$ cat src/rtl/regfile_wb_arbiter_pkg.sv
// Shared definitions for the register-file writeback arbiter.
// Widths: XLEN data bits, AW address bits (NREG = 2^AW registers, x0 reads as zero).
// Requester indices: REQ_A (ALU result), REQ_M (load result).
// wbReq_t is the payload of one holding slot.
package regfile_wb_arbiter_pkg;

  localparam int unsigned XLEN  = 32;
  localparam int unsigned AW    = 5;
  localparam int unsigned NREG  = 1 << AW;
  localparam int unsigned CNT_W = 32;

  localparam int unsigned REQ_A = 0;
  localparam int unsigned REQ_M = 1;

  typedef struct packed {
    logic            valid;
    logic [AW-1:0]   addr;
    logic [XLEN-1:0] data;
  } wbReq_t;

  // Round-robin pointer: the side that wins when both slots hold a write.
  typedef enum logic {
    PTR_A = 1'b0,
    PTR_M = 1'b1
  } rrPtr_t;

endpackage

$ cat src/rtl/regfile_wb_arbiter_if.sv
// Writeback bus between the two requesters, the arbiter and the register file.
// slave modport  : arbiter side (takes requests, drives Ready and the write port).
// master modport : requester / register-file side.
// Signals: AValid/AReady/AAddr/AData, MValid/MReady/MAddr/MData,
//          RegWEn/AddrD/DataD (register write port), PendMask (pending writes).
interface regfile_wb_arbiter_if;
  import regfile_wb_arbiter_pkg::*;

  logic            AValid;
  logic            AReady;
  logic [AW-1:0]   AAddr;
  logic [XLEN-1:0] AData;

  logic            MValid;
  logic            MReady;
  logic [AW-1:0]   MAddr;
  logic [XLEN-1:0] MData;

  logic            RegWEn;
  logic [AW-1:0]   AddrD;
  logic [XLEN-1:0] DataD;
  logic [NREG-1:0] PendMask;

  modport slave (
    input  AValid, AAddr, AData,
    input  MValid, MAddr, MData,
    output AReady, MReady,
    output RegWEn, AddrD, DataD, PendMask
  );

  modport master (
    output AValid, AAddr, AData,
    output MValid, MAddr, MData,
    input  AReady, MReady,
    input  RegWEn, AddrD, DataD, PendMask
  );

endinterface

$ cat src/rtl/regfile_wb_arbiter_wb_slot.sv
// One-entry writeback holding slot for a single requester.
// Ports: clk, rst (sync, active-high); reqValid/reqAddr/reqData request in;
//        granted (slot is being written this cycle); reqReady_c (combinational
//        ready, never a function of reqValid); slot (registered contents).
// Writes to x0 are accepted but dropped so they never reach the register file.
module regfile_wb_arbiter_wb_slot
  import regfile_wb_arbiter_pkg::*;
(
  input  logic            clk,
  input  logic            rst,
  input  logic            reqValid,
  input  logic [AW-1:0]   reqAddr,
  input  logic [XLEN-1:0] reqData,
  input  logic            granted,
  output logic            reqReady_c,
  output wbReq_t          slot
);

  wbReq_t slotQ;

  // Free now, or draining this cycle so it can be refilled at the same edge.
  assign reqReady_c = !slotQ.valid || granted;
  assign slot       = slotQ;

  // Load on a non-x0 transfer; otherwise clear once the held write is granted.
  always_ff @(posedge clk) begin
    if (rst) begin
      slotQ <= '0;
    end else if (reqValid && reqReady_c && (reqAddr != '0)) begin
      slotQ <= '{valid: 1'b1, addr: reqAddr, data: reqData};
    end else if (granted) begin
      slotQ <= '0;
    end
  end

endmodule

$ cat src/rtl/regfile_wb_arbiter.sv
// Shares the register file's single write port between the ALU (A) and load (M)
// writeback paths. Each path has a one-entry slot; a round-robin arbiter drains
// them one write per cycle and PendMask flags registers with a write in flight.
// Ports: CLK, RST (sync, active-high); bus (regfile_wb_arbiter_if.slave).
// Optional: define WBARB_STATS_EN to add ConflictCnt[31:0] (cycles with both
// slots valid) and WriteCnt[31:0] (RegWEn cycles); both wrap and clear on RST.
module regfile_wb_arbiter
  import regfile_wb_arbiter_pkg::*;
(
  input logic                 CLK,
  input logic                 RST,
  regfile_wb_arbiter_if.slave bus
`ifdef WBARB_STATS_EN
  ,
  output logic [CNT_W-1:0]    ConflictCnt,
  output logic [CNT_W-1:0]    WriteCnt
`endif
);

  wbReq_t          slotA;
  wbReq_t          slotM;
  logic            grantA;
  logic            grantM;
  logic            grantValid;
  rrPtr_t          rrPtr;
  rrPtr_t          rrPtrNext;
  logic [NREG-1:0] pendMask;

  regfile_wb_arbiter_wb_slot uSlotA (
    .clk        (CLK),
    .rst        (RST),
    .reqValid   (bus.AValid),
    .reqAddr    (bus.AAddr),
    .reqData    (bus.AData),
    .granted    (grantA),
    .reqReady_c (bus.AReady),
    .slot       (slotA)
  );

  regfile_wb_arbiter_wb_slot uSlotM (
    .clk        (CLK),
    .rst        (RST),
    .reqValid   (bus.MValid),
    .reqAddr    (bus.MAddr),
    .reqData    (bus.MData),
    .granted    (grantM),
    .reqReady_c (bus.MReady),
    .slot       (slotM)
  );

  // Grant straight from slot registers; pointer only breaks ties.
  always_comb begin
    grantA     = slotA.valid && (!slotM.valid || (rrPtr == PTR_A));
    grantM     = slotM.valid && (!slotA.valid || (rrPtr == PTR_M));
    grantValid = slotA.valid || slotM.valid;
  end

  // Round-robin pointer register.
  always_ff @(posedge CLK) begin
    if (RST) begin
      rrPtr <= PTR_A;
    end else begin
      rrPtr <= rrPtrNext;
    end
  end

  // Pointer flips to the other side after every grant.
  always_comb begin
    rrPtrNext = rrPtr;
    case (rrPtr)
      PTR_A:   if (grantA) rrPtrNext = PTR_M;
               else if (grantM) rrPtrNext = PTR_A;
      PTR_M:   if (grantM) rrPtrNext = PTR_A;
               else if (grantA) rrPtrNext = PTR_M;
      default: rrPtrNext = PTR_A;
    endcase
  end

  // Write port; suppressed while RST is high so a pending write is never
  // committed at the reset edge.
  always_comb begin
    bus.RegWEn = 1'b0;
    bus.AddrD  = '0;
    bus.DataD  = '0;
    if (grantValid && !RST) begin
      bus.RegWEn = 1'b1;
      if (grantA) begin
        bus.AddrD = slotA.addr;
        bus.DataD = slotA.data;
      end else begin
        bus.AddrD = slotM.addr;
        bus.DataD = slotM.data;
      end
    end
  end

  // Pending-write mask: OR of decoded addresses of valid slots.
  always_comb begin
    pendMask = '0;
    if (slotA.valid) pendMask[slotA.addr] = 1'b1;
    if (slotM.valid) pendMask[slotM.addr] = 1'b1;
  end

  assign bus.PendMask = pendMask;

`ifdef WBARB_STATS_EN
  // Contention and write statistics.
  always_ff @(posedge CLK) begin
    if (RST) begin
      ConflictCnt <= '0;
      WriteCnt    <= '0;
    end else begin
      if (slotA.valid && slotM.valid) ConflictCnt <= ConflictCnt + CNT_W'(1);
      if (bus.RegWEn)                 WriteCnt    <= WriteCnt + CNT_W'(1);
    end
  end
`endif

endmodule

$ cat src/flat_wrapper.sv
// flat-port wrapper written by rule: the top's interface ports become plain ports
module regfile_wb_arbiter_flat import regfile_wb_arbiter_pkg::*;
  (CLK, RST, bus_AValid, bus_AAddr, bus_AData, bus_MValid, bus_MAddr, bus_MData, bus_AReady, bus_MReady, bus_RegWEn, bus_AddrD, bus_DataD, bus_PendMask);
  regfile_wb_arbiter_if bus_i ();
  input logic CLK;
  input logic RST;
  input wire logic [$bits(bus_i.AValid)-1:0] bus_AValid;
  input wire logic [$bits(bus_i.AAddr)-1:0] bus_AAddr;
  input wire logic [$bits(bus_i.AData)-1:0] bus_AData;
  input wire logic [$bits(bus_i.MValid)-1:0] bus_MValid;
  input wire logic [$bits(bus_i.MAddr)-1:0] bus_MAddr;
  input wire logic [$bits(bus_i.MData)-1:0] bus_MData;
  output wire logic [$bits(bus_i.AReady)-1:0] bus_AReady;
  output wire logic [$bits(bus_i.MReady)-1:0] bus_MReady;
  output wire logic [$bits(bus_i.RegWEn)-1:0] bus_RegWEn;
  output wire logic [$bits(bus_i.AddrD)-1:0] bus_AddrD;
  output wire logic [$bits(bus_i.DataD)-1:0] bus_DataD;
  output wire logic [$bits(bus_i.PendMask)-1:0] bus_PendMask;
  assign bus_i.AValid = bus_AValid;
  assign bus_i.AAddr = bus_AAddr;
  assign bus_i.AData = bus_AData;
  assign bus_i.MValid = bus_MValid;
  assign bus_i.MAddr = bus_MAddr;
  assign bus_i.MData = bus_MData;
  assign bus_AReady = bus_i.AReady;
  assign bus_MReady = bus_i.MReady;
  assign bus_RegWEn = bus_i.RegWEn;
  assign bus_AddrD = bus_i.AddrD;
  assign bus_DataD = bus_i.DataD;
  assign bus_PendMask = bus_i.PendMask;
  regfile_wb_arbiter u_core (.CLK(CLK), .RST(RST), .bus(bus_i));
endmodule
$ cat config.mk
export PLATFORM = ihp-sg13g2
export DESIGN_NAME = regfile_wb_arbiter_flat
export DESIGN_NICKNAME = d
export VERILOG_FILES = /design/src/rtl/regfile_wb_arbiter_pkg.sv /design/src/rtl/regfile_wb_arbiter_if.sv /design/src/rtl/regfile_wb_arbiter_wb_slot.sv /design/src/rtl/regfile_wb_arbiter.sv /design/src/flat_wrapper.sv
export SDC_FILE = /design/constraint.sdc
export NUM_CORES = 1
export LEC_CHECK = 0
export BUFFER_PORTS_ARGS = -buffer_cell sg13g2_buf_2
export CAP_MARGIN = 20
export CORE_MARGIN = 17
export CORE_UTILIZATION = 50
export DETAILED_ROUTE_END_ITERATION = 8
export PLACE_DENSITY = 0.8
export SYNTH_ARGS = -nofsm -noshare
export SYNTH_HDL_FRONTEND = slang
export SYNTH_HIERARCHICAL = 1
export SYNTH_SLANG_ARGS = --single-unit
$ cat constraint.sdc
create_clock -name CLK -period 3.3 [get_ports CLK]
set_input_delay 0.33 -clock CLK [delete_from_list [all_inputs] [get_ports CLK]]
set_output_delay 0.33 -clock CLK [all_outputs]
set_load 0.01 [all_outputs]
==> reports/metrics.yaml, run 1 <==
clock_network:
  clk_latency_ns: 0.30
  ctsResizeCount: 0
  hold_buffers: 0
  cts_tree: "built"
  clk_pin_slew_worst_paths_ns: 0.03
  clock_path_buffers: 2
  cts_buffers: 17
  cts_max_level: 4
  cts-root-buf: "buf_8"
  cts.sinks: 77
  postCtsSetupBuffers: 0
cells_and_area:
  seq_area_um2: 3770
  fin_area_um2: 12100
  multi_input_area_um2: 5010
  area_delta_synth_final_pct: 23.1
  layout.nets: 941
  final_core_util_pct: 63.8
  layout-drive-gt1-share_pct: 19.9
  antenna_cells: 0
  fill_cells: 979
global_routing:
  busiest_layer: "Metal2"
  grt_pass1_wl_um: 35100
  grt_pass1_vias: 5225
  antenna_found_initial: 0
  metal4_usage_pct: 0.252
  grt_max_degree: 17
  grt_util_metal3_pct: 15.0
  grt.total_usage_pct: 10.1
  grt_use_metal2_pct: 26.7
  overflow: 0
detailed_routing:
  drtIter0Drc: 352
  ant_nets: 0
  drc_errors: 0
  routed_wl_um: 22600
  avgViaCountPerCell: 5.94
  vias: 5136
  wire_per_inst_um: 26.2
  drtPass1Iterations: 4
min_path:
  hold_class: "primary input to flop"
status:
  violations: "max-fanout violations"
  status: "complete, but fails checks"
place:
  port-buffer-count: 149
  dp.final_hpwl_um: 18800
  place.gp.congestion: 0.629
  place_area_um2: 11400
synth:
  ys_top_cells_by_count: "dfrbpq_1 (77), o21ai_1 (72), and3_1 (65), mux2_1 (64), nor2b_1 (64)"
  synth_area_per_cell_um2: 16.4
  synth_ff_type: "dfrbpq_1"
  ys_ff_latch: 77
  yosys_warnings: 6
  syn_area_um2: 9860
  yosys.area.top_type: "dfrbpq_1"
  yosys.area.top_type_share_pct: 38.3
  syn_inst: 602
  yosysUniqueCellTypes: 30
  yosys-top-cells-area: "dfrbpq_1 (38%), mux2_1 (12%), and3_1 (8.4%), o21ai_1 (6.6%), nor2b_1 (5.9%)"
  synth_most_common_cell: "dfrbpq_1"
  ys_seq_area_share_pct: 38.3
die:
  start_util_pct: 51.9
  num_tap_cells: 0
  fp.dieH_um: 174
  core_region_area_um2: 19000
  die_width_um: 174
  core.rowCount: 36
  ios: 150
  fp.dieArea_um2: 30400
timing:
  tightestPinTransition_ns: 0.593
  fin_crit_sh_pct: 62.5
  fin_crit_ns: 2.06
  drv_fanout: 1
  clock_skew_ns: 0.00323
  hold_viol: 0
  slew_headroom_pct: 76.4
  setup_violations: 0
  fmax_mhz: 485
  rsz0062_at_grt: "false"
  tns_ns: 0
  report.final.slew_viol_count: 0
critical_path:
  critPathKind: "flop to primary output"
  start_kind: "flop"
  critical_path_peak_fanout: 8
  cp.arrival_ns: 1.73
  end_kind: "primary output"
  cp.required_ns: 2.97
power:
  vdd_drop_max_v: 0.00287
  leakage_uw: 0.507
  powerDensity_nw_per_um2: 222
job:
  drv_cap: 0
==> sequential cells by signal, summed over array words and instances, names as in the netlist <==
register            cells
u_core/uSlotA/slot     38
u_core/uSlotM/slot     38
u_core/rrPtr            1
==> layout by cell type (no fill, tap or decap), drive strengths merged, types with 10 or more instances in the layout <==
master and n:
a21o 10, a21oi 40, and3 65, buf 247, dfrbpq 77, inv 18, mux2 64, nand2b 12
nand3 52, nand4 10, nor2b 64, o21ai 72, or2 14, tiehi 77
==> layer usage <==
layer	routed length (um)	share of wire [%]	up-vias
Metal4	828	3.7	2
Metal2	12100	54	2312
Metal5	2	0.0088	-
Metal1	-	-	2634
Metal3	9650	43	188
==> stage by stage <==
step	hold slack (ns)	std cells	power [uW]	setup slack, ns
after floorplan	0.292	676	1600	1.99
after global routing	0.198	864	2780	1.08
after global placement	0.308	844	1660	1.63
after CTS	0.195	864	2700	1.26
after detailed placement	0.309	844	1670	1.54
final	0.211	864	2690	1.24
==> logic make-up (layout without fill, tap and decap cells) <==
logic type / Yosys count / in the layout / share of synthesized area (%)
muxes: 64 / 64 / 11.8
DFF: 77 / 77 / 38.3
AOI/OAI and AO/OA: 124 / 124 / 11.9
and+or+nand+nor: 257 / 257 / 27.2
buffers and inverters: 77 / 265 / 10.7
other: 3 / 77 / 0.221
==> worst paths after layout <==
| kind | cells after the start | slack, ns | start | end |
|---|---|---|---|---|
| worst max register to register | 7 | 1.52 | u_core/uSlotM/slot[37] | u_core/uSlotA/slot[14] |
| worst max-delay path | 8 | 1.24 | u_core/uSlotA/slot[37] | bus_DataD[15] |
| worst min register to register | 2 | 0.32 | u_core/uSlotA/slot[35] | u_core/uSlotA/slot[35] |
| worst min-delay path | 3 | 0.21 | bus_AAddr[3] | u_core/uSlotA/slot[35] |
==> final cells by class <==
type                    count  share of cell area, %
multi-input cells         445                   41.3
flip-flops and latches     77                   31.1
repair buffers            230                   16.0
clock buffers              17                   6.18
tie cells                  77                   4.61
inverters                  15                  0.718
clock inverters             3                  0.135
==> power breakdown <==
group	internal, uW	total (uW)	switching [uW]
Clock	727	1030	306
Combinational	139	296	157
Sequential	1340	1360	28.8
==> worst max-delay path: stages, from the launching register on <==
cell and delay (ns):
dfrbpq_1 0.23, buf_1 0.17, o21ai_1 0.20, buf_1 0.17, buf_1 0.18, buf_1 0.17
buf_1 0.17, a21oi_1 0.06, buf_2 0.10
No activity file was read; power rests on OpenSTA's default activity.
==> inputs of run 2 (changes only) <==
- clock period: 3.3 -> 1.95 ns (I/O delays scaled with it)
==> reports/metrics.yaml, run 2 (same netlist as run 1, synthesis figures left out) <==
timing:
  rsz0062_at_grt: "false"
  clock_skew_ns: 0.00624  # +0.00301 ns
  hold_viol: 0  # unchanged
  tightestPinTransition_ns: 0.393  # -0.200 ns
  fmax_mhz: 572
  fin_crit_sh_pct: 89.7
  fin_crit_ns: 1.75
  slew_headroom_pct: 84.3  # +8.0 points
  hold-worst-slack_ns: 0.0765  # -0.134 ns
  report.final.slew_viol_count: 0  # unchanged
  setup_violations: 0  # unchanged
  tns_ns: 0  # unchanged
  drv_fanout: 1  # unchanged
min_path:
  hold_class: "primary input to flop"
critical_path:
  start_kind: "flop"
  critPathSlowestCell: "dfrbpq_1"
  cp.arrival_ns: 1.55  # -0.18 ns
  end_kind: "primary output"
  slowest_delay_ns: 0.22  # about the same
  crit_chain: "and2_1 -> buf_1 -> buf_1 -> buf_1 -> o21ai_1 -> a21oi_1 -> buf_2"
  critical_path_peak_fanout: 8  # unchanged
  cp.required_ns: 1.75  # -1.22 ns
  crit_buf_inv: 4  # -2
  crit_family: "buffers and inverters"
  crit_path_frequent_cell: "buf_1"
  critPathKind: "flop to primary output"
die:
  core_region_area_um2: 19000  # unchanged
  num_tap_cells: 0  # unchanged
  core.rowCount: 36  # unchanged
  start_util_pct: 51.9  # unchanged
  die_width_um: 174  # unchanged
  ios: 150  # unchanged
  fp.dieArea_um2: 30400  # unchanged
  fp.dieH_um: 174  # unchanged
cells_and_area:
  layout.nets: 948  # +0.74%
  fill_cells: 996  # +1.7%
  final_cell_mix: "buf_2 (151), buf_1 (85), dfrbpq_1 (77), tiehi (77), o21ai_1 (72)"
  final_core_util_pct: 64.2  # +0.37 points
  area_delta_synth_final_pct: 23.8
  layout-drive-gt1-share_pct: 20.1  # +0.18 points
  layout.cells.non_filler: 871  # +0.81%
  antenna_cells: 0  # unchanged
  final_common_cell: "buf_2"
clock_network:
  hold_buffers: 0  # unchanged
  clk_pin_slew_worst_paths_ns: 0.03  # about the same
  cts_tree: "built"
  ctsResizeCount: 0  # unchanged
  cts.sinks: 77  # unchanged
  cts_buffers: 17  # unchanged
  postCtsSetupBuffers: 0  # unchanged
  clock_path_buffers: 2  # unchanged
  clk_latency_ns: 0.30  # about the same
  cts_max_level: 4  # unchanged
  cts-root-buf: "buf_8"
place:
  dp_cells: 851  # +0.83%
  dp.final_hpwl_um: 18700  # -0.21%
  port-buffer-count: 149  # unchanged
  place.gp.congestion: 0.614  # -2.2%
job:
  drv_cap: 0  # unchanged
detailed_routing:
  avgViaCountPerCell: 5.89  # -0.94%
  ant_nets: 0  # unchanged
  vias: 5129  # -0.14%
  drc_errors: 0  # unchanged
  wire_per_inst_um: 26.0  # -0.67%
  routed_wl_um: 22700  # +0.14%
  drtIter0Drc: 309  # -12%
  drtPass1Iterations: 4  # unchanged
global_routing:
  grt_util_metal3_pct: 15.0  # unchanged
  overflow: 0  # unchanged
  grt_pass1_wl_um: 34700  # -1.1%
  grt.total_usage_pct: 10.1  # -0.081 points
  antenna_found_initial: 0  # unchanged
  metal4_usage_pct: 0.193  # -0.059 points
  busiest_layer: "Metal2"
  grt_max_degree: 17  # unchanged
  grt_pass1_vias: 5271  # +0.88%
  grt_use_metal2_pct: 26.4  # -0.31 points
power:
  powerDensity_nw_per_um2: 374  # +69%
  leakage_uw: 0.497  # -2.0%
  vdd_drop_max_v: 0.00619  # +120%
  power.total_uw: 4570  # +70%
status:
  status: "complete, but fails checks"
  violations: "max-fanout violations"
## run 2: cell type report
cell class,count,area (um2),share of cell area (%)
repair buffers,237,2010,16.5
clock inverters,3,16.3,0.134
multi-input cells,445,5010,41.0
inverters,15,87.1,0.714
flip-flops and latches,77,3770,30.9
clock buffers,17,749,6.14
tie cells,77,559,4.58
## run 2: power breakdown
group	internal (uW)	switching (uW)	total, uW
sequential	2260	48.6	2310
clock	1230	517	1750
combinational	241	268	509
## run 2: per-layer routing
layer | routed length (um) | up-vias
Metal4 | 903 | 2
Metal5 | 3 | -
Metal2 | 12000 | 2288
Metal3 | 9730 | 190
Metal1 | - | 2649
## run 2: worst reg2reg max path: stages, from the launching register on
cell,delay [ns]
dfrbpq_1,0.20
nand2b_1,0.09
and2_1,0.12
inv_2,0.07
a221oi_1,0.37
buf_8,0.18
buf_2,0.08
buf_1,0.21
mux2_1,0.22
## run 2: metrics by stage
step | cell area (um2) | setup slack (ns)
final | 12200 | 0.201
after global routing | 12200 | 0.0885
after CTS | 12200 | 0.228
after detailed placement | 11400 | 0.306
after global placement | 11400 | 0.538
after floorplan | 10400 | 0.643
## run 2: path summary, 6_finish.rpt
path / from / end / slack (ns) / cells past startpoint
setup / recovery: u_core/uSlotM/slot[37] / bus_DataD[14] / 0.20 / 7
hold / removal: bus_MAddr[3] / u_core/uSlotM/slot[35] / 0.08 / 3
hold reg to reg: u_core/uSlotA/slot[35] / u_core/uSlotA/slot[35] / 0.31 / 2
setup reg to reg: u_core/rrPtr / u_core/uSlotM/slot[31] / 0.29 / 8
